==> src/rtl/queue_25_if.sv <==
// TileLink D-channel beat handshake bundle for the two-entry refill-sink buffer.
// slave is the buffer's view, master is the producer/consumer side.
interface queue_25_if;
  logic        io_enq_valid;
  logic        io_enq_ready;
  logic [2:0]  io_enq_bits_opcode;
  logic [1:0]  io_enq_bits_param;
  logic [2:0]  io_enq_bits_size;
  logic [2:0]  io_enq_bits_source;
  logic [2:0]  io_enq_bits_sink;
  logic        io_enq_bits_denied;
  logic [63:0] io_enq_bits_data;
  logic        io_enq_bits_corrupt;
  logic        io_deq_valid;
  logic        io_deq_ready;
  logic [2:0]  io_deq_bits_opcode;
  logic [1:0]  io_deq_bits_param;
  logic [2:0]  io_deq_bits_size;
  logic [2:0]  io_deq_bits_source;
  logic [2:0]  io_deq_bits_sink;
  logic        io_deq_bits_denied;
  logic [63:0] io_deq_bits_data;
  logic        io_deq_bits_corrupt;

  modport slave (
    input  io_enq_valid, io_enq_bits_opcode, io_enq_bits_param, io_enq_bits_size,
           io_enq_bits_source, io_enq_bits_sink, io_enq_bits_denied,
           io_enq_bits_data, io_enq_bits_corrupt, io_deq_ready,
    output io_enq_ready, io_deq_valid, io_deq_bits_opcode, io_deq_bits_param,
           io_deq_bits_size, io_deq_bits_source, io_deq_bits_sink,
           io_deq_bits_denied, io_deq_bits_data, io_deq_bits_corrupt
  );

  modport master (
    output io_enq_valid, io_enq_bits_opcode, io_enq_bits_param, io_enq_bits_size,
           io_enq_bits_source, io_enq_bits_sink, io_enq_bits_denied,
           io_enq_bits_data, io_enq_bits_corrupt, io_deq_ready,
    input  io_enq_ready, io_deq_valid, io_deq_bits_opcode, io_deq_bits_param,
           io_deq_bits_size, io_deq_bits_source, io_deq_bits_sink,
           io_deq_bits_denied, io_deq_bits_data, io_deq_bits_corrupt
  );
endinterface

==> src/rtl/queue_25.sv <==
// Two-entry non-flow, non-pipe FIFO for TileLink D beats (cache refill sink inbound buffer).
// Optional producer-stability checks under `define QUEUE_25_ASSERT_EN (simulation only).
module queue_25 (
  input logic       clock,
  input logic       reset,
  queue_25_if.slave io
);

  typedef logic [79:0] entry_t;

  entry_t ram_q [2];
  entry_t ram_d [2];
  logic   enq_ptr_q, enq_ptr_d;
  logic   deq_ptr_q, deq_ptr_d;
  logic   maybe_full_q, maybe_full_d;

  logic   ptr_match, empty, full;
  logic   do_enq, do_deq;
  entry_t enq_bits, deq_bits;

  assign enq_bits = {io.io_enq_bits_opcode, io.io_enq_bits_param, io.io_enq_bits_size,
                     io.io_enq_bits_source, io.io_enq_bits_sink, io.io_enq_bits_denied,
                     io.io_enq_bits_data, io.io_enq_bits_corrupt};

  always_comb begin
    ptr_match = (enq_ptr_q == deq_ptr_q);
    empty     = ptr_match & ~maybe_full_q;
    full      = ptr_match & maybe_full_q;
    // Ready/valid come from state alone, so no flow-through or pipe path exists.
    do_enq    = io.io_enq_valid & ~full;
    do_deq    = io.io_deq_ready & ~empty;
    deq_bits  = ram_q[deq_ptr_q];

    ram_d        = ram_q;
    enq_ptr_d    = enq_ptr_q;
    deq_ptr_d    = deq_ptr_q;
    maybe_full_d = maybe_full_q;
    if (do_enq) begin
      ram_d[enq_ptr_q] = enq_bits;
      enq_ptr_d        = ~enq_ptr_q;
    end
    if (do_deq) deq_ptr_d = ~deq_ptr_q;
    if (do_enq != do_deq) maybe_full_d = do_enq;
  end

  assign io.io_enq_ready        = ~full;
  assign io.io_deq_valid        = ~empty;
  assign io.io_deq_bits_opcode  = deq_bits[79:77];
  assign io.io_deq_bits_param   = deq_bits[76:75];
  assign io.io_deq_bits_size    = deq_bits[74:72];
  assign io.io_deq_bits_source  = deq_bits[71:69];
  assign io.io_deq_bits_sink    = deq_bits[68:66];
  assign io.io_deq_bits_denied  = deq_bits[65];
  assign io.io_deq_bits_data    = deq_bits[64:1];
  assign io.io_deq_bits_corrupt = deq_bits[0];

  // Storage carries no reset; only the pointers define occupancy.
  always_ff @(posedge clock) begin
    ram_q <= ram_d;
  end

  always_ff @(posedge clock) begin
    if (reset) begin
      enq_ptr_q    <= 1'b0;
      deq_ptr_q    <= 1'b0;
      maybe_full_q <= 1'b0;
    end else begin
      enq_ptr_q    <= enq_ptr_d;
      deq_ptr_q    <= deq_ptr_d;
      maybe_full_q <= maybe_full_d;
    end
  end

`ifdef QUEUE_25_ASSERT_EN
  property p_enq_stable;
    @(posedge clock) disable iff (reset)
      (io.io_enq_valid && !io.io_enq_ready) |=> (io.io_enq_valid && $stable(enq_bits));
  endproperty

  a_enq_stable: assert property (p_enq_stable)
    else begin
      $error("queue_25: enqueue beat dropped or changed while stalled");
      $fatal(1, "queue_25: producer stability violated");
    end
`else
`endif

endmodule

==> src/flat_wrapper.sv <==
// flat-port wrapper written by rule: the top's interface ports become plain ports
module queue_25_flat 
  (clock, reset, io_io_enq_valid, io_io_enq_bits_opcode, io_io_enq_bits_param, io_io_enq_bits_size, io_io_enq_bits_source, io_io_enq_bits_sink, io_io_enq_bits_denied, io_io_enq_bits_data, io_io_enq_bits_corrupt, io_io_deq_ready, io_io_enq_ready, io_io_deq_valid, io_io_deq_bits_opcode, io_io_deq_bits_param, io_io_deq_bits_size, io_io_deq_bits_source, io_io_deq_bits_sink, io_io_deq_bits_denied, io_io_deq_bits_data, io_io_deq_bits_corrupt);
  queue_25_if io_i ();
  input logic clock;
  input logic reset;
  input wire logic [$bits(io_i.io_enq_valid)-1:0] io_io_enq_valid;
  input wire logic [$bits(io_i.io_enq_bits_opcode)-1:0] io_io_enq_bits_opcode;
  input wire logic [$bits(io_i.io_enq_bits_param)-1:0] io_io_enq_bits_param;
  input wire logic [$bits(io_i.io_enq_bits_size)-1:0] io_io_enq_bits_size;
  input wire logic [$bits(io_i.io_enq_bits_source)-1:0] io_io_enq_bits_source;
  input wire logic [$bits(io_i.io_enq_bits_sink)-1:0] io_io_enq_bits_sink;
  input wire logic [$bits(io_i.io_enq_bits_denied)-1:0] io_io_enq_bits_denied;
  input wire logic [$bits(io_i.io_enq_bits_data)-1:0] io_io_enq_bits_data;
  input wire logic [$bits(io_i.io_enq_bits_corrupt)-1:0] io_io_enq_bits_corrupt;
  input wire logic [$bits(io_i.io_deq_ready)-1:0] io_io_deq_ready;
  output wire logic [$bits(io_i.io_enq_ready)-1:0] io_io_enq_ready;
  output wire logic [$bits(io_i.io_deq_valid)-1:0] io_io_deq_valid;
  output wire logic [$bits(io_i.io_deq_bits_opcode)-1:0] io_io_deq_bits_opcode;
  output wire logic [$bits(io_i.io_deq_bits_param)-1:0] io_io_deq_bits_param;
  output wire logic [$bits(io_i.io_deq_bits_size)-1:0] io_io_deq_bits_size;
  output wire logic [$bits(io_i.io_deq_bits_source)-1:0] io_io_deq_bits_source;
  output wire logic [$bits(io_i.io_deq_bits_sink)-1:0] io_io_deq_bits_sink;
  output wire logic [$bits(io_i.io_deq_bits_denied)-1:0] io_io_deq_bits_denied;
  output wire logic [$bits(io_i.io_deq_bits_data)-1:0] io_io_deq_bits_data;
  output wire logic [$bits(io_i.io_deq_bits_corrupt)-1:0] io_io_deq_bits_corrupt;
  assign io_i.io_enq_valid = io_io_enq_valid;
  assign io_i.io_enq_bits_opcode = io_io_enq_bits_opcode;
  assign io_i.io_enq_bits_param = io_io_enq_bits_param;
  assign io_i.io_enq_bits_size = io_io_enq_bits_size;
  assign io_i.io_enq_bits_source = io_io_enq_bits_source;
  assign io_i.io_enq_bits_sink = io_io_enq_bits_sink;
  assign io_i.io_enq_bits_denied = io_io_enq_bits_denied;
  assign io_i.io_enq_bits_data = io_io_enq_bits_data;
  assign io_i.io_enq_bits_corrupt = io_io_enq_bits_corrupt;
  assign io_i.io_deq_ready = io_io_deq_ready;
  assign io_io_enq_ready = io_i.io_enq_ready;
  assign io_io_deq_valid = io_i.io_deq_valid;
  assign io_io_deq_bits_opcode = io_i.io_deq_bits_opcode;
  assign io_io_deq_bits_param = io_i.io_deq_bits_param;
  assign io_io_deq_bits_size = io_i.io_deq_bits_size;
  assign io_io_deq_bits_source = io_i.io_deq_bits_source;
  assign io_io_deq_bits_sink = io_i.io_deq_bits_sink;
  assign io_io_deq_bits_denied = io_i.io_deq_bits_denied;
  assign io_io_deq_bits_data = io_i.io_deq_bits_data;
  assign io_io_deq_bits_corrupt = io_i.io_deq_bits_corrupt;
  queue_25 u_core (.clock(clock), .reset(reset), .io(io_i));
endmodule
==> config.mk <==
export PLATFORM = ihp-sg13g2
export DESIGN_NAME = queue_25_flat
export DESIGN_NICKNAME = d
export VERILOG_FILES = /design/src/rtl/queue_25_if.sv /design/src/rtl/queue_25.sv /design/src/flat_wrapper.sv
export SDC_FILE = /design/constraint.sdc
export NUM_CORES = 1
export LEC_CHECK = 0
export CORE_UTILIZATION = 29
export CTS_CLUSTER_SIZE = 8
export DETAILED_ROUTE_END_ITERATION = 8
export DONT_BUFFER_PORTS = 1
export GPL_TIMING_DRIVEN = 0
export PLACE_DENSITY = 0.5
export SKIP_CTS_REPAIR_TIMING = 1
export SLEW_MARGIN = 20
export SYNTH_ARGS = -nofsm -noshare
export SYNTH_HDL_FRONTEND = slang
export SYNTH_SLANG_ARGS = --single-unit
==> constraint.sdc <==
create_clock -name clock -period 1.2 [get_ports clock]
set_input_delay 0 -clock clock [delete_from_list [all_inputs] [get_ports clock]]
set_output_delay 0 -clock clock [all_outputs]
set_load 0.1 [all_outputs]
==> ihp-sg13g2_excerpts/config.mk <==
# From ihp-sg13g2/config.mk (excerpt)
# A value set with ?= is a default, which the design's own settings replace.
export DONT_USE_CELLS += \
sg13g2_lgcp_1 \
sg13g2_sighold \
sg13g2_slgcp_1 \
sg13g2_dfrbp_2
export IO_PLACER_V ?= Metal2
export IO_PLACER_H ?= Metal3
export MIN_ROUTING_LAYER    ?= Metal2
export MAX_ROUTING_LAYER    ?= Metal5
==> ihp-sg13g2_excerpts/tech.lef <==
# From ihp-sg13g2/lef/sg13g2_tech.lef (excerpt)
LAYER Metal2
  TYPE ROUTING ;
  DIRECTION VERTICAL ;
  PITCH 0.48 ;
  WIDTH 0.20 ;
END Metal2
LAYER Metal3
  TYPE ROUTING ;
  DIRECTION HORIZONTAL ;
  PITCH 0.42 ;
  WIDTH 0.20 ;
END Metal3
LAYER Metal4
  TYPE ROUTING ;
  DIRECTION VERTICAL ;
  PITCH 0.48 ;
  WIDTH 0.20 ;
END Metal4
LAYER Metal5
  TYPE ROUTING ;
  DIRECTION HORIZONTAL ;
  PITCH 0.42 ;
  WIDTH 0.20 ;
END Metal5
# From ihp-sg13g2/lef/sg13g2_stdcell.lef (excerpt)
SITE CoreSite
  CLASS CORE ;
  SIZE 0.48 BY 3.78 ;
END CoreSite
==> ihp-sg13g2_excerpts/setRC.tcl <==
# From ihp-sg13g2/setRC.tcl (excerpt)
# kohm/um and pF/um, for estimates until the routed wires are extracted.
set_layer_rc -layer Metal2 -resistance 2.53519E-03 -capacitance 1.69121E-04
set_layer_rc -layer Metal3 -resistance 1.54329E-03 -capacitance 1.82832E-04
set_layer_rc -layer Metal4 -resistance 6.31424E-04 -capacitance 1.66454E-04
set_layer_rc -layer Metal5 -resistance 6.84051E-04 -capacitance 8.57431E-05
set_wire_rc -signal -resistance 2.07259E-03 -capacitance 1.73072E-04
set_wire_rc -clock -resistance 2.48603E-03 -capacitance 1.44812E-04
==> ihp-sg13g2_excerpts/cells.lib <==
/* Parts of the Liberty data used for synthesis and timing (excerpt, values as in the source). It
   holds, for a selection of cell families, the type with the most instances after synthesis of the
   first run. It also covers part of the worst setup path after synthesis of the first run. Delay
   tables are given for some arcs of that path. Where several tables fit an arc's edges, the slowest
   sets its delay; tables that set no delay on this path are left out. Other cells, attributes and
   tables are omitted. */
/* ihp-sg13g2/lib/sg13g2_stdcell_typ_1p20V_25C.lib */
library (sg13g2_stdcell_typ_1p20V_25C) {
  delay_model : table_lookup;
  capacitive_load_unit (1,pf);
  leakage_power_unit : "1pW";
  time_unit : "1ns";
  voltage_unit : "1V";
  input_threshold_pct_fall : 50;
  input_threshold_pct_rise : 50;
  nom_temperature : 25;
  nom_voltage : 1.2;
  output_threshold_pct_fall : 50;
  output_threshold_pct_rise : 50;
  slew_lower_threshold_pct_fall : 20;
  slew_lower_threshold_pct_rise : 20;
  slew_upper_threshold_pct_fall : 80;
  slew_upper_threshold_pct_rise : 80;
  operating_conditions (sg13g2_stdcell_typ_1p20V_25C) {
    process : 1;
    temperature : 25;
    voltage : 1.2;
  }
  lu_table_template (TIMING_DELAY_7x7ds1) {
    variable_1 : input_net_transition;
    variable_2 : total_output_net_capacitance;
  }
  cell (sg13g2_a21oi_1) {
    area : 9.072;
    cell_leakage_power : 114.477;
    pin (Y) {
      direction : "output";
      function : "!((A1*A2)+B1)";
    }
    pin (A1) {
      direction : "input";
      capacitance : 0.00301392;
    }
    pin (A2) {
      direction : "input";
      capacitance : 0.00304949;
    }
    pin (B1) {
      direction : "input";
      capacitance : 0.00287829;
    }
  }
  cell (sg13g2_buf_8) {
    area : 23.5872;
    cell_leakage_power : 692.69;
    pin (X) {
      direction : "output";
      function : "A";
      timing () {
        related_pin : "A";
        timing_sense : positive_unate;
        timing_type : combinational;
        cell_rise (TIMING_DELAY_7x7ds1) {
          index_1 ("0.0186, 0.0966, 0.174, 0.3294, 0.6408, 1.263, 2.5074");
          index_2 ("0.001, 0.1872, 0.312, 0.5184, 0.864, 1.44, 2.4");
          values ( \
            "0.0558704, 0.128711, 0.172578, 0.244419, 0.365035, 0.565099, 0.898737", \
            "0.0936785, 0.167695, 0.211413, 0.283443, 0.403843, 0.604508, 0.938082", \
            "0.118276, 0.194256, 0.23788, 0.309986, 0.430223, 0.630608, 0.964049", \
            "0.153844, 0.234287, 0.277558, 0.348997, 0.468887, 0.668695, 1.00243", \
            "0.202884, 0.292883, 0.335451, 0.406911, 0.526009, 0.725633, 1.05896", \
            "0.269509, 0.377137, 0.419155, 0.489546, 0.608051, 0.806617, 1.13888", \
            "0.359444, 0.487487, 0.536873, 0.606497, 0.725066, 0.923544, 1.25452" \
          );
        }
      }
    }
    pin (A) {
      direction : "input";
      capacitance : 0.00856578;
    }
  }
  cell (sg13g2_dfrbpq_1) {
    area : 48.9888;
    cell_leakage_power : 510.516;
    pin (Q) {
      direction : "output";
      function : "IQ";
    }
    pin (CLK) {
      direction : "input";
      capacitance : 0.00276968;
    }
    pin (D) {
      direction : "input";
      capacitance : 0.00141962;
    }
    pin (RESET_B) {
      direction : "input";
      capacitance : 0.00508666;
    }
    ff (IQ,IQN) {
      clear : "RESET_B'";
      clocked_on : "CLK";
      next_state : "D";
    }
  }
  cell (sg13g2_mux2_1) {
    area : 18.144;
    cell_leakage_power : 246.339;
    pin (X) {
      direction : "output";
      function : "(!S*A0)+(S*A1)";
      timing () {
        related_pin : "S";
        timing_sense : negative_unate;
        timing_type : combinational;
        when : "(A0 * !A1)";
        cell_fall (TIMING_DELAY_7x7ds1) {
          index_1 ("0.0186, 0.0966, 0.174, 0.3294, 0.6408, 1.263, 2.5074");
          index_2 ("0.001, 0.0234, 0.039, 0.0648, 0.108, 0.18, 0.3");
          values ( \
            "0.138607, 0.204684, 0.240811, 0.299048, 0.395457, 0.555442, 0.821987", \
            "0.171992, 0.237997, 0.274246, 0.332492, 0.428918, 0.58914, 0.855724", \
            "0.193266, 0.259153, 0.295551, 0.353757, 0.450214, 0.610351, 0.876965", \
            "0.223782, 0.289763, 0.326061, 0.384371, 0.480781, 0.640974, 0.90745", \
            "0.268417, 0.334422, 0.370815, 0.429111, 0.525507, 0.685743, 0.952196", \
            "0.330238, 0.396961, 0.433315, 0.491585, 0.588106, 0.748273, 1.01484", \
            "0.412935, 0.481315, 0.517845, 0.576458, 0.672935, 0.833431, 1.0999" \
          );
        }
      }
    }
    pin (A0) {
      direction : "input";
      capacitance : 0.00278055;
    }
    pin (A1) {
      direction : "input";
      capacitance : 0.00288461;
    }
    pin (S) {
      direction : "input";
      capacitance : 0.00505031;
    }
  }
  cell (sg13g2_nand2_1) {
    area : 7.2576;
    cell_leakage_power : 81.2456;
    pin (Y) {
      direction : "output";
      function : "!(A*B)";
    }
    pin (A) {
      direction : "input";
      capacitance : 0.00288593;
    }
    pin (B) {
      direction : "input";
      capacitance : 0.00297812;
    }
  }
  cell (sg13g2_nor3_2) {
    area : 16.3296;
    pin (Y) {
      direction : "output";
      function : "!(A+B+C)";
      timing () {
        related_pin : "C";
        timing_sense : negative_unate;
        timing_type : combinational;
        cell_rise (TIMING_DELAY_7x7ds1) {
          index_1 ("0.0186, 0.0966, 0.174, 0.3294, 0.6408, 1.263, 2.5074");
          index_2 ("0.001, 0.0468, 0.078, 0.1296, 0.216, 0.36, 0.6");
          values ( \
            "0.0462979, 0.253526, 0.390759, 0.617562, 0.997037, 1.62928, 2.68308", \
            "0.0695274, 0.282839, 0.420789, 0.648393, 1.02916, 1.66096, 2.71514", \
            "0.0837911, 0.313448, 0.451341, 0.678827, 1.05892, 1.69223, 2.74592", \
            "0.103388, 0.372808, 0.514885, 0.74282, 1.1224, 1.75539, 2.80949", \
            "0.131708, 0.469908, 0.631673, 0.872589, 1.25616, 1.88833, 2.94145", \
            "0.171893, 0.606864, 0.806901, 1.08925, 1.50625, 2.1514, 3.20189", \
            "0.229713, 0.794729, 1.05377, 1.40776, 1.91268, 2.63493, 3.73142" \
          );
        }
      }
    }
    pin (A) {
      direction : "input";
      capacitance : 0.00575969;
    }
    pin (B) {
      direction : "input";
      capacitance : 0.0057518;
    }
    pin (C) {
      direction : "input";
      capacitance : 0.00557185;
    }
  }
}
* Use of the excerpt's cells after synthesis of the first run *
instances and area
  cell type         count  total area (um^2)
  mux2_1            240    4354.6
  dfrbpq_1          163    7985.2
  buf_8             10     235.9
  a21oi_1           3      27.2
  nand2_1           3      21.8
  nor3_2            1      16.3
  other types (15)  35     620.5
  all cells         455    13261.4

* Cell delays on the worst setup path before layout of the first run *
OpenSTA, ideal clock, no wires.

launch
  path type = flip-flop to flip-flop
  clock arrival at the launching flip-flop = 0.0000 ns

arcs
  cell type  arc       transitions   input transition (ns)  fanout  load capacitance (pF)  arc delay (ns)
  dfrbpq_1   CLK -> Q  rise -> fall  0.0000                 1       0.0084                 0.1635
  buf_8      A -> X    fall -> fall  0.0358                 7       0.0201                 0.0780
  nor2b_2    B_N -> Y  fall -> fall  0.0237                 2       0.0084                 0.0822
  nor3_2     C -> Y    fall -> rise  0.0310                 1       0.0087                 0.0850
  buf_8      A -> X    rise -> rise  0.0927                 8       0.1387                 0.1465
  buf_16     A -> X    rise -> rise  0.0824                 10      0.0510                 0.0968
  mux2_1     S -> X    rise -> fall  0.0294                 1       0.0014                 0.1445

end of the path
  data arrival time = 0.7964 ns
  required time = 1.0784 ns
  slack = 0.2820 ns

==> reports/results.tsv, run 1 <==
stage	metric	value	unit
status	outcome	finished, violations left	
status	violations	max-fanout violations, negative setup slack	
placed_design	place_ws	-0.527	ns
placed_design	place_inst	643	
global_route	grt_max_degree	17	
sta	slew_headroom	86.2	%
synthesis	synth_top_area_share	60.2	%
sta	hold_viol	0	
synthesis	yosysWarnings	1	
cells_and_area	final_layout_size_suffix_gt1_share	25.0	%
synthesis	synth_common_cells	240 x mux2_1, 163 x dfrbpq_1, 10 x buf_2, 10 x buf_8, 8 x buf_16	
sta	report.final.slew_viol_count	0	
clock_tree	cts_tree	built	
global_route	grt_antenna_before_repair	0	
sta	worst_pin_slew	0.345	ns
floorplan	core	45100	sq um
power	peakVddDrop	0.00783	V
sta	setup_viol_count_final	66	
cells_and_area	syn_to_final_growth	40.6	%
clock_tree	clockBufferDepth	3	
cells_and_area	fin_cells	789	
global_route	grt_usage	6.15	%
worst_setup_path	crit_slowest_cell	mux2_2	
power	total_power	22.0	mW
global_route	grt_pass1_vias	4443	
sta	fin_crit_sh	104	%
synthesis	yosysMostFrequentCell	mux2_1	
synthesis	synth_ff_type	dfrbpq_1	
synthesis	ys_seq_area_share	60.2	%
placed_design	place_hpwl	22.7	mm
floorplan	start_util	29.4	%
synthesis	ys_top_cells_by_area	dfrbpq_1 60%, mux2_1 33%, buf_16 2.7%	
synthesis	synth_area	13300	sq um
worst_hold_path	hold_path.class	in -> reg	
drt	viasPerCell	5.35	
clock_tree	path_clk_slew	0.03	ns
worst_setup_path	rr_worst_depth	8	
drt	antenna_left	0	
worst_setup_path	path_cells	buf_8, buf_16, buf_8, buf_16, mux2_2	
cells_and_area	antenna_cells	0	
power	total_leakage_power	1850	nW
synthesis	ys_ff_latch	163	
floorplan	fp.dieW	249	um
cells_and_area	layout.nets	872	
synthesis	synth_cell_type_count	21	
cells_and_area	n_fill_cell	2569	
power	power_density	1180	nW/um^2
sta	max_freq	805	MHz
placed_design	port_buffers	0	
drt	drt-total-wl	29.2	mm
synthesis	synth_top_cell_by_area	dfrbpq_1	
drt	firstDrtPassIters	4	
worst_setup_path	cp_slowest_stage_delay	0.31	ns
global_route	grt.overflow.total	0	
drt	drc	0	
worst_setup_path	crit_fanout	8	
sta	worst_slack	-0.0425	ns
worst_setup_path	cp.required	1.20	ns
worst_setup_path	start_kind	flip-flop	
drt	wl_metal2	15.6	mm
floorplan	die_area	61900	sq um
job	max-cap-violations	0	
placed_design	place.gp.congestion	0.528	
worst_setup_path	critical_path_arrival	1.24	ns
clock_tree	clock_sinks	163	
sta	drv_fanout	1	
clock_tree	clock_latency	0.37	ns
clock_tree	numCtsBuffers	49	
worst_setup_path	path_class	reg -> out	
sta	grt_setup_unrepaired	true	
synthesis	syn_inst	455	
worst_hold_path	holdPathStages	2	
clock_tree	clock-root-buffer	buf_8	
drt	wl_metal3	13.5	mm
sta	tns	-1.80	ns
clock_tree	ctsHtreeMaxLevel	5	
synthesis	avgSynthCellArea	29.1	sq um
drt	drt-initial-drc-count	135	
sta	finalClockSkew	0.00529	ns
drt	vias	4222	
worst_setup_path	end_kind	primary output	
floorplan	io_pins	166	
floorplan	tapcell.inserted	0	
floorplan	die_h	249	um
floorplan	rows	56	
drt	metal4RoutedLength	136	um
global_route	grt_pass1_wl	40.2	mm
sta	final.min_clock_period	1.24	ns
drt	wl_per_cell	37.0	um
[state kept, by name, summed over array words and instances, names as in the netlist]
signal / flops
u_core.deq_ptr_q: 1
u_core.enq_ptr_q: 1
u_core.maybe_full_q: 1
u_core.ram_q: 160
[path summary, 6_finish.rpt]
| kind | start | end | slack, ns |
|---|---|---|---|
| max reg2reg | u_core.maybe_full_q$_SDFFE_PP0P_ | u_core.ram_q[142]$_DFFE_PP_ | 0.03 |
| max | u_core.deq_ptr_q$_SDFFE_PP0P_ | io_io_deq_bits_data[58] | -0.04 |
| min reg2reg | u_core.ram_q[87]$_DFFE_PP_ | u_core.ram_q[87]$_DFFE_PP_ | 0.31 |
| min | io_io_enq_bits_data[37] | u_core.ram_q[38]$_DFFE_PP_ | 0.13 |
[layout make-up]
type | count | area [sq um] | area share (%)
clock buffer | 49 | 1500 | 8.07
clock inverter | 3 | 16.3 | 0.0876
tie | 163 | 1180 | 6.35
multi-input combinational | 259 | 4700 | 25.2
inverter | 3 | 16.3 | 0.0876
timing repair buffer | 121 | 2420 | 13.0
buffer | 28 | 818 | 4.39
sequential | 163 | 7990 | 42.8
[per-stage QoR]
stage,instance area [sq um],hold slack (ns),utilization (%)
global placement,14400,0.0654,32.0
floorplan,14400,0.0527,-
detailed placement,14600,0.0639,32.4
global route,18600,0.106,41.3
CTS,16100,-0.334,35.8
finish,18600,0.134,41.3
[cells by family (layout without fill, tap and decap cells)]
| logic type | count (synthesis) | in the layout | synth area share [%] |
|---|---|---|---|
| compound gates | 4 | 4 | 0.287 |
| flops | 163 | 163 | 60.2 |
| buf+inv | 32 | 204 | 5.43 |
| mux | 240 | 240 | 32.8 |
| other cells | 1 | 163 | 0.0547 |
| xor+xnor | 1 | 1 | 0.109 |
| simple gates | 14 | 14 | 1.07 |
[routing by layer]
layer	track usage, %	up-vias	share of wire (%)
Metal5	0	-	0
Metal4	0	0	0.47
Metal3	10.3	18	46
Metal2	14.7	1925	53
Metal1	-	2279	-
[cells in the final DEF (no fill, tap or decap)]
master	count
tiehi	163
dfrbpq_1	162
mux2_1	160
dlygate4sd3_1	84
mux2_2	80
buf_8	63
buf_16	38
buf_4	8
inv_1	6
buf_2	3
a21oi_1	3
nand2_2	2
nor3_1	2
nand2b_1	2
buf_1	2
xnor2_1	1
nor2b_2	1
nor3_2	1
nand2_1	1
nor2_1	1
nor4_1	1
and4_1	1
or3_1	1
nor2b_1	1
a22oi_1	1
dfrbpq_2	1
[power by group]
group,total (mW),switching [mW],internal [mW]
combinational,6.22,4.02,2.20
sequential,9.95,0.540,9.41
clock,5.80,1.84,3.96
[worst max-delay path, delay by kind of cell (launching register included)]
family / cells / cell delay (ns)
buf+inv: 4 / 0.33
mux: 1 / 0.31
flops: 1 / 0.21
No activity file was read; power rests on OpenSTA's default activity.
==> run 2, diff against run 1 <==
--- a/config.mk
+++ b/config.mk
@@ -5,12 +5,12 @@
 export SDC_FILE = /design/constraint.sdc
 export NUM_CORES = 1
 export LEC_CHECK = 0
-export CORE_UTILIZATION = 29
+export CORE_UTILIZATION = 30
 export CTS_CLUSTER_SIZE = 8
 export DETAILED_ROUTE_END_ITERATION = 8
 export DONT_BUFFER_PORTS = 1
-export GPL_TIMING_DRIVEN = 0
-export PLACE_DENSITY = 0.5
+export GPL_TIMING_DRIVEN = 1
+export PLACE_DENSITY = 0.47
 export SKIP_CTS_REPAIR_TIMING = 1
 export SLEW_MARGIN = 20
 export SYNTH_ARGS = -nofsm -noshare
==> reports/results.tsv, run 2 (same netlist as run 1, synthesis figures left out) <==
stage	metric	value	unit	change
status	outcome	finished, violations left		unchanged
status	violations	max-fanout violations, negative setup slack		unchanged
worst_setup_path	crit_path_end	io_io_deq_bits_sink[2]		was io_io_deq_bits_data[58]
worst_setup_path	critical_path.most_common_cell	buf_8		
cells_and_area	layout_common_cells	238 x mux2_1, 163 x tiehi, 162 x dfrbpq_1		was 163 x tiehi, 162 x dfrbpq_1, 160 x mux2_1
placed_design	port_buffers	0		unchanged
clock_tree	clock_latency	0.37	ns	about the same
clock_tree	clock_sinks	163		unchanged
global_route	grtUsagemetal3	9.60	%	was 10.3%
worst_setup_path	path_cells	buf_8, buf_2, mux2_1, buf_8		was buf_8, buf_16, buf_8, buf_16, mux2_2
floorplan	die_area	60100	sq um	was 61900 sq um
sta	fin_crit_sh	100	%	was 104%
power	peakVddDrop	0.0162	V	was 0.00783 V
sta	setup_viol_count_final	1		was 66
power	power_density	1190	nW/um^2	was 1180 nW/um^2
sta	grt_setup_unrepaired	true		unchanged
cells_and_area	largest_register	u_core.ram_q		unchanged
clock_tree	cts_tree	built		unchanged
clock_tree	numCtsBuffers	49		unchanged
floorplan	rows	55		was 56
sta	worst_pin_slew	0.181	ns	was 0.345 ns
cells_and_area	antenna_cells	0		unchanged
drt	vias	4381		was 4222
worst_hold_path	hold_path.class	in -> reg		unchanged
cells_and_area	layout.nets	948		was 872
drt	wl_metal3	11.9	mm	was 13.5 mm
cells_and_area	final_layout_size_suffix_gt1_share	21.2	%	was 25.0%
worst_setup_path	timing.rr.end	u_core.ram_q[110]$_DFFE_PP_		was u_core.ram_q[142]$_DFFE_PP_
worst_setup_path	critical_path_arrival	1.20	ns	was 1.24 ns
placed_design	place_hpwl	19.5	mm	was 22.7 mm
cells_and_area	fin_util	44.3	%	was 41.3%
global_route	grt_max_degree	17		unchanged
sta	drv_fanout	1		unchanged
drt	drc	0		unchanged
clock_tree	path_clk_slew	0.03	ns	about the same
clock_tree	clock-root-buffer	buf_8		unchanged
placed_design	place_area	16200	sq um	was 14600 sq um
worst_setup_path	crit_slowest_cell	mux2_1		was mux2_2
worst_setup_path	cp_slowest_stage_delay	0.23	ns	was 0.31 ns
cells_and_area	syn_to_final_growth	45.8	%	was 40.6%
worst_setup_path	path_class	reg -> out		unchanged
global_route	globalRoutemetal4Util	0	%	unchanged
sta	finalClockSkew	0.00664	ns	was 0.00529 ns
job	max-cap-violations	0		unchanged
sta	max_freq	832	MHz	was 805 MHz
worst_setup_path	end_kind	primary output		unchanged
global_route	grt_pass1_wl	37.3	mm	was 40.2 mm
floorplan	start_util	30.4	%	was 29.4%
drt	viasPerCell	5.06		was 5.35
global_route	grt_antenna_before_repair	0		unchanged
sta	worst_slack	-0.00199	ns	was -0.0425 ns
drt	wl_metal2	13.5	mm	was 15.6 mm
sta	hold_viol	0		unchanged
cells_and_area	final_cell_area	19300	sq um	was 18600 sq um
drt	firstDrtPassIters	4		unchanged
global_route	metal2_usage	13.1	%	was 14.7%
worst_setup_path	crit_fanout	8		unchanged
floorplan	io_pins	166		unchanged
global_route	grt_usage	5.58	%	was 6.15%
global_route	grt.overflow.total	0		unchanged
power	total_leakage_power	1710	nW	was 1850 nW
worst_setup_path	rr_worst_depth	7		was 8
floorplan	tapcell.inserted	0		unchanged
sta	final.min_clock_period	1.20	ns	was 1.24 ns
cells_and_area	layout_commonest_cell	mux2_1		was tiehi
worst_setup_path	r2r-start	u_core.maybe_full_q$_SDFFE_PP0P_		unchanged
power	total_power	23.0	mW	was 22.0 mW
global_route	busiest_layer	Metal2		unchanged
floorplan	core	43600	sq um	was 45100 sq um
drt	drt-total-wl	25.5	mm	was 29.2 mm
floorplan	fp.dieW	245	um	was 249 um
sta	report.final.slew_viol_count	0		unchanged
clock_tree	ctsHtreeMaxLevel	5		unchanged
clock_tree	clockBufferDepth	3		unchanged
placed_design	place.gp.congestion	0.529		was 0.528
drt	drt-initial-drc-count	100		was 135
worst_setup_path	r2r_slack	0.04	ns	was 0.03 ns
drt	metal4RoutedLength	9	um	was 136 um
worst_setup_path	crit_path_start	u_core.deq_ptr_q$_SDFFE_PP0P_		unchanged
sta	slew_headroom	92.8	%	was 86.2%
floorplan	die_h	245	um	was 249 um
drt	antenna_left	0		unchanged
global_route	grt_pass1_vias	4777		was 4443
cells_and_area	largest_reg_flops	160		unchanged
worst_setup_path	cp.required	1.20	ns	about the same
drt	wl_per_cell	29.4	um	was 37.0 um
worst_setup_path	start_kind	flip-flop		unchanged
-- run 2: cell types whose count changed in the layout (fill, tap and decap cells not counted) --
| cell | change |
|---|---|
| mux2_1 | +78 |
| mux2_2 | -78 |
| buf_4 | +8 |
| buf_8 | +63 |
| buf_1 | +12 |
| buf_16 | -22 |
| buf_2 | +15 |
-- run 2: power breakdown --
| group | switching (mW) | internal [mW] | total (mW) |
|---|---|---|---|
| clock network | 1.83 | 3.96 | 5.79 |
| logic | 4.08 | 3.24 | 7.32 |
| registers | 0.524 | 9.41 | 9.93 |
-- run 2: cell type report --
class | instances | area, sq um
clock buffer | 49 | 1500
clock inverter | 3 | 16.3
fill | 2453 | 24300
inverter | 3 | 16.3
multi-input combinational | 259 | 4560
sequential | 163 | 7990
tie | 163 | 1180
timing repair buffer | 225 | 4060
-- run 2: worst min-delay path by stage --
stage	startpoint	slack, ns	cells past startpoint	to
6_report	io_io_enq_bits_data[57]	0.14	2	u_core.ram_q[138]$_DFFE_PP_
5_1_grt	io_io_enq_bits_data[60]	0.11	2	u_core.ram_q[141]$_DFFE_PP_
4_1_cts	reset	-0.34	1	u_core.enq_ptr_q$_SDFFE_PP0P_
3_5_place_dp	reset	0.07	1	u_core.deq_ptr_q$_SDFFE_PP0P_
3_3_place_gp	reset	0.06	1	u_core.deq_ptr_q$_SDFFE_PP0P_
2_1_floorplan	reset	0.05	1	u_core.deq_ptr_q$_SDFFE_PP0P_
-- run 2: per-stage QoR --
stage | hold slack, ns | std cells | worst slack, ns | setup TNS (ns)
floorplan | 0.0527 | 617 | 0.282 | 0
CTS | -0.337 | 775 | -0.316 | -16.80
global placement | 0.0604 | 723 | 0.0480 | 0
global route | 0.110 | 865 | -0.0845 | -3.26
finish | 0.140 | 865 | -0.00199 | -0.00199
detailed placement | 0.0699 | 723 | 0.0169 | 0
-- run 2: metal layers --
metal / vias to the layer above / share of wire, %
Metal5: - / 0
Metal4: 0 / 0.035
Metal3: 4 / 47
Metal2: 1960 / 53
Metal1: 2417 / -
-- run 2: worst max-delay path: cells and delay by family (launching register included) --
kind / cells / cell delay (ns)
buffers and inverters: 3 / 0.39
DFF: 1 / 0.21
muxes: 1 / 0.23
==> run 3, diff against run 2 <==
--- a/config.mk
+++ b/config.mk
@@ -11,6 +11,7 @@
 export DONT_BUFFER_PORTS = 1
 export GPL_TIMING_DRIVEN = 1
 export PLACE_DENSITY = 0.47
+export SETUP_SLACK_MARGIN = 0.3
 export SKIP_CTS_REPAIR_TIMING = 1
 export SLEW_MARGIN = 20
 export SYNTH_ARGS = -nofsm -noshare
==> reports/results.tsv, run 3 (same netlist as run 1, synthesis figures left out) <==
stage	metric	value	unit	change
status	outcome	finished, violations left		unchanged
status	violations	max-fanout violations		was max-fanout violations, negative setup slack
worst_hold_path	holdPathStages	6		was 2
drt	antenna_left	0		unchanged
floorplan	die_h	245	um	unchanged
sta	holdWs	0.0623	ns	was 0.140 ns
sta	worst_slack	0.00904	ns	was -0.00199 ns
clock_tree	clock_sinks	163		unchanged
global_route	grt.overflow.total	0		unchanged
cells_and_area	layout_common_cells	163 x tiehi, 160 x mux2_1, 160 x dfrbpq_1		was 238 x mux2_1, 163 x tiehi, 162 x dfrbpq_1
worst_setup_path	crit_buf_inv	3		unchanged
sta	tns	0	ns	was -0.00199 ns
clock_tree	cts_tree	built		unchanged
cells_and_area	seq_area	7990	sq um	about the same
floorplan	rows	55		unchanged
cells_and_area	layout.nets	950		was 948
floorplan	core	43600	sq um	unchanged
cells_and_area	syn_to_final_growth	63.8	%	was 45.8%
worst_setup_path	timing.rr.end	u_core.ram_q[131]$_DFFE_PP_		was u_core.ram_q[110]$_DFFE_PP_
clock_tree	ctsHtreeMaxLevel	5		unchanged
cells_and_area	antenna_cells	0		unchanged
cells_and_area	final_cell_area	21700	sq um	was 19300 sq um
sta	fin_crit_sh	99.2	%	was 100%
job	max-cap-violations	0		unchanged
sta	report.final.slew_viol_count	0		unchanged
drt	drt-initial-drc-count	126		was 100
placed_design	place_ws	0.0484	ns	was 0.0169 ns
worst_setup_path	path_class	reg -> out		unchanged
sta	hold_viol	0		unchanged
placed_design	place_inst	693		was 723
sta	setup_viol_count_final	0		was 1
floorplan	die_area	60100	sq um	unchanged
floorplan	fp.dieW	245	um	unchanged
cells_and_area	fin_util	49.8	%	was 44.3%
cells_and_area	final_layout_size_suffix_gt1_share	30.8	%	was 21.2%
floorplan	tapcell.inserted	0		unchanged
worst_setup_path	start_kind	flip-flop		unchanged
placed_design	place.gp.congestion	0.519		was 0.529
placed_design	place_area	16700	sq um	was 16200 sq um
sta	final.min_clock_period	1.19	ns	was 1.20 ns
worst_setup_path	crit_fanout	6		was 8
sta	grt_setup_unrepaired	true		unchanged
sta	drv_fanout	1		unchanged
power	total_leakage_power	1650	nW	was 1710 nW
power	peakVddDrop	0.0144	V	was 0.0162 V
clock_tree	path_clk_slew	0.03	ns	about the same
cells_and_area	multiInputGateArea	4720	sq um	was 4560 sq um
cells_and_area	largest_register	u_core.ram_q		unchanged
global_route	grt_antenna_before_repair	0		unchanged
cells_and_area	largest_reg_flops	160		unchanged
global_route	grt_pass1_wl	37.4	mm	was 37.3 mm
worst_setup_path	cp_slowest_stage_delay	0.26	ns	was 0.23 ns
drt	wl_per_cell	30.3	um	was 29.4 um
clock_tree	clock-root-buffer	buf_8		unchanged
worst_setup_path	path_cells	buf_1, xnor2_1, buf_2, nand2_2, buf_8		was buf_8, buf_2, mux2_1, buf_8
worst_setup_path	r2r-start	u_core.deq_ptr_q$_SDFFE_PP0P_		was u_core.maybe_full_q$_SDFFE_PP0P_
clock_tree	clockBufferDepth	3		unchanged
floorplan	io_pins	166		unchanged
drt	firstDrtPassIters	4		unchanged
sta	finalClockSkew	0.00719	ns	was 0.00664 ns
worst_setup_path	rr_worst_depth	7		unchanged
cells_and_area	layout_commonest_cell	tiehi		was mux2_1
worst_setup_path	cp_top_family	buffers and inverters		unchanged
placed_design	place_hpwl	19.5	mm	about the same
clock_tree	numCtsBuffers	49		unchanged
sta	slew_headroom	90.8	%	was 92.8%
cells_and_area	fin_cells	867		was 865
drt	drt-total-wl	26.2	mm	was 25.5 mm
worst_setup_path	crit_path_start	u_core.deq_ptr_q$_SDFFE_PP0P_		unchanged
floorplan	start_util	30.4	%	unchanged
drt	vias	4430		was 4381
global_route	grt_pass1_vias	4705		was 4777
worst_setup_path	cp.required	1.20	ns	about the same
placed_design	port_buffers	0		unchanged
worst_setup_path	end_kind	primary output		unchanged
global_route	grt_usage	5.60	%	was 5.58%
worst_hold_path	hold_path.class	in -> reg		unchanged
worst_setup_path	crit_slowest_cell	dfrbpq_2		was mux2_1
cells_and_area	n_fill_cell	2272		was 2453
global_route	grt_max_degree	17		unchanged
worst_hold_path	worstHoldStart	io_io_enq_valid		was io_io_enq_bits_data[57]
power	total_power	24.2	mW	was 23.0 mW
worst_setup_path	critical_path_arrival	1.19	ns	was 1.20 ns
drt	drc	0		unchanged
worst_setup_path	r2r_slack	0.04	ns	about the same
clock_tree	clock_latency	0.37	ns	about the same
power	power_density	1120	nW/um^2	was 1190 nW/um^2
drt	viasPerCell	5.11		was 5.06
sta	max_freq	840	MHz	was 832 MHz
worst_hold_path	hold-path-endpoint	u_core.enq_ptr_q$_SDFFE_PP0P_		was u_core.ram_q[138]$_DFFE_PP_
sta	worst_pin_slew	0.230	ns	was 0.181 ns
-- run 3: final cells by class --
class / count / share of cell area [%]
Multi-Input combinational cell: 259 / 21.7
Timing Repair Buffer: 227 / 29.0
Tie cell: 163 / 5.45
Clock inverter: 3 / 0.0752
Inverter: 3 / 0.0752
Sequential cell: 163 / 36.8
Clock buffer: 49 / 6.93
-- run 3: tightest hold or removal path, delay by kind of cell --
| kind | cells | cell delay (ns) |
|---|---|---|
| buf+inv | 3 | 0.24 |
| compound gates | 1 | 0.08 |
| simple gates | 2 | 0.08 |
-- run 3: power breakdown --
group	switching [mW]	internal (mW)
Combinational	4.28	4.25
Sequential	0.528	9.41
Clock	1.81	3.96
Total	6.62	17.6
-- run 3: metal layers --
layer	part of all wire, %	wire, um	vias up	GRT usage (%)
Metal1	-	-	2433	-
Metal2	51	13400	1982	12.3
Metal3	49	12800	15	10.3
Metal4	0.28	74	0	0
Metal5	0	0	-	0
-- run 3: worst max-delay path by stage --
stage | to | slack (ns) | cells after the start
global placement | u_core.ram_q[23]$_DFFE_PP_ | 0.06 | 6
detailed placement | u_core.ram_q[135]$_DFFE_PP_ | 0.05 | 5
floorplan | u_core.ram_q[100]$_DFFE_PP_ | 0.28 | 6
finish | io_io_enq_ready | 0.009 | 5
global route | io_io_deq_valid | -0.06 | 5
CTS | io_io_deq_bits_data[43] | -0.33 | 3
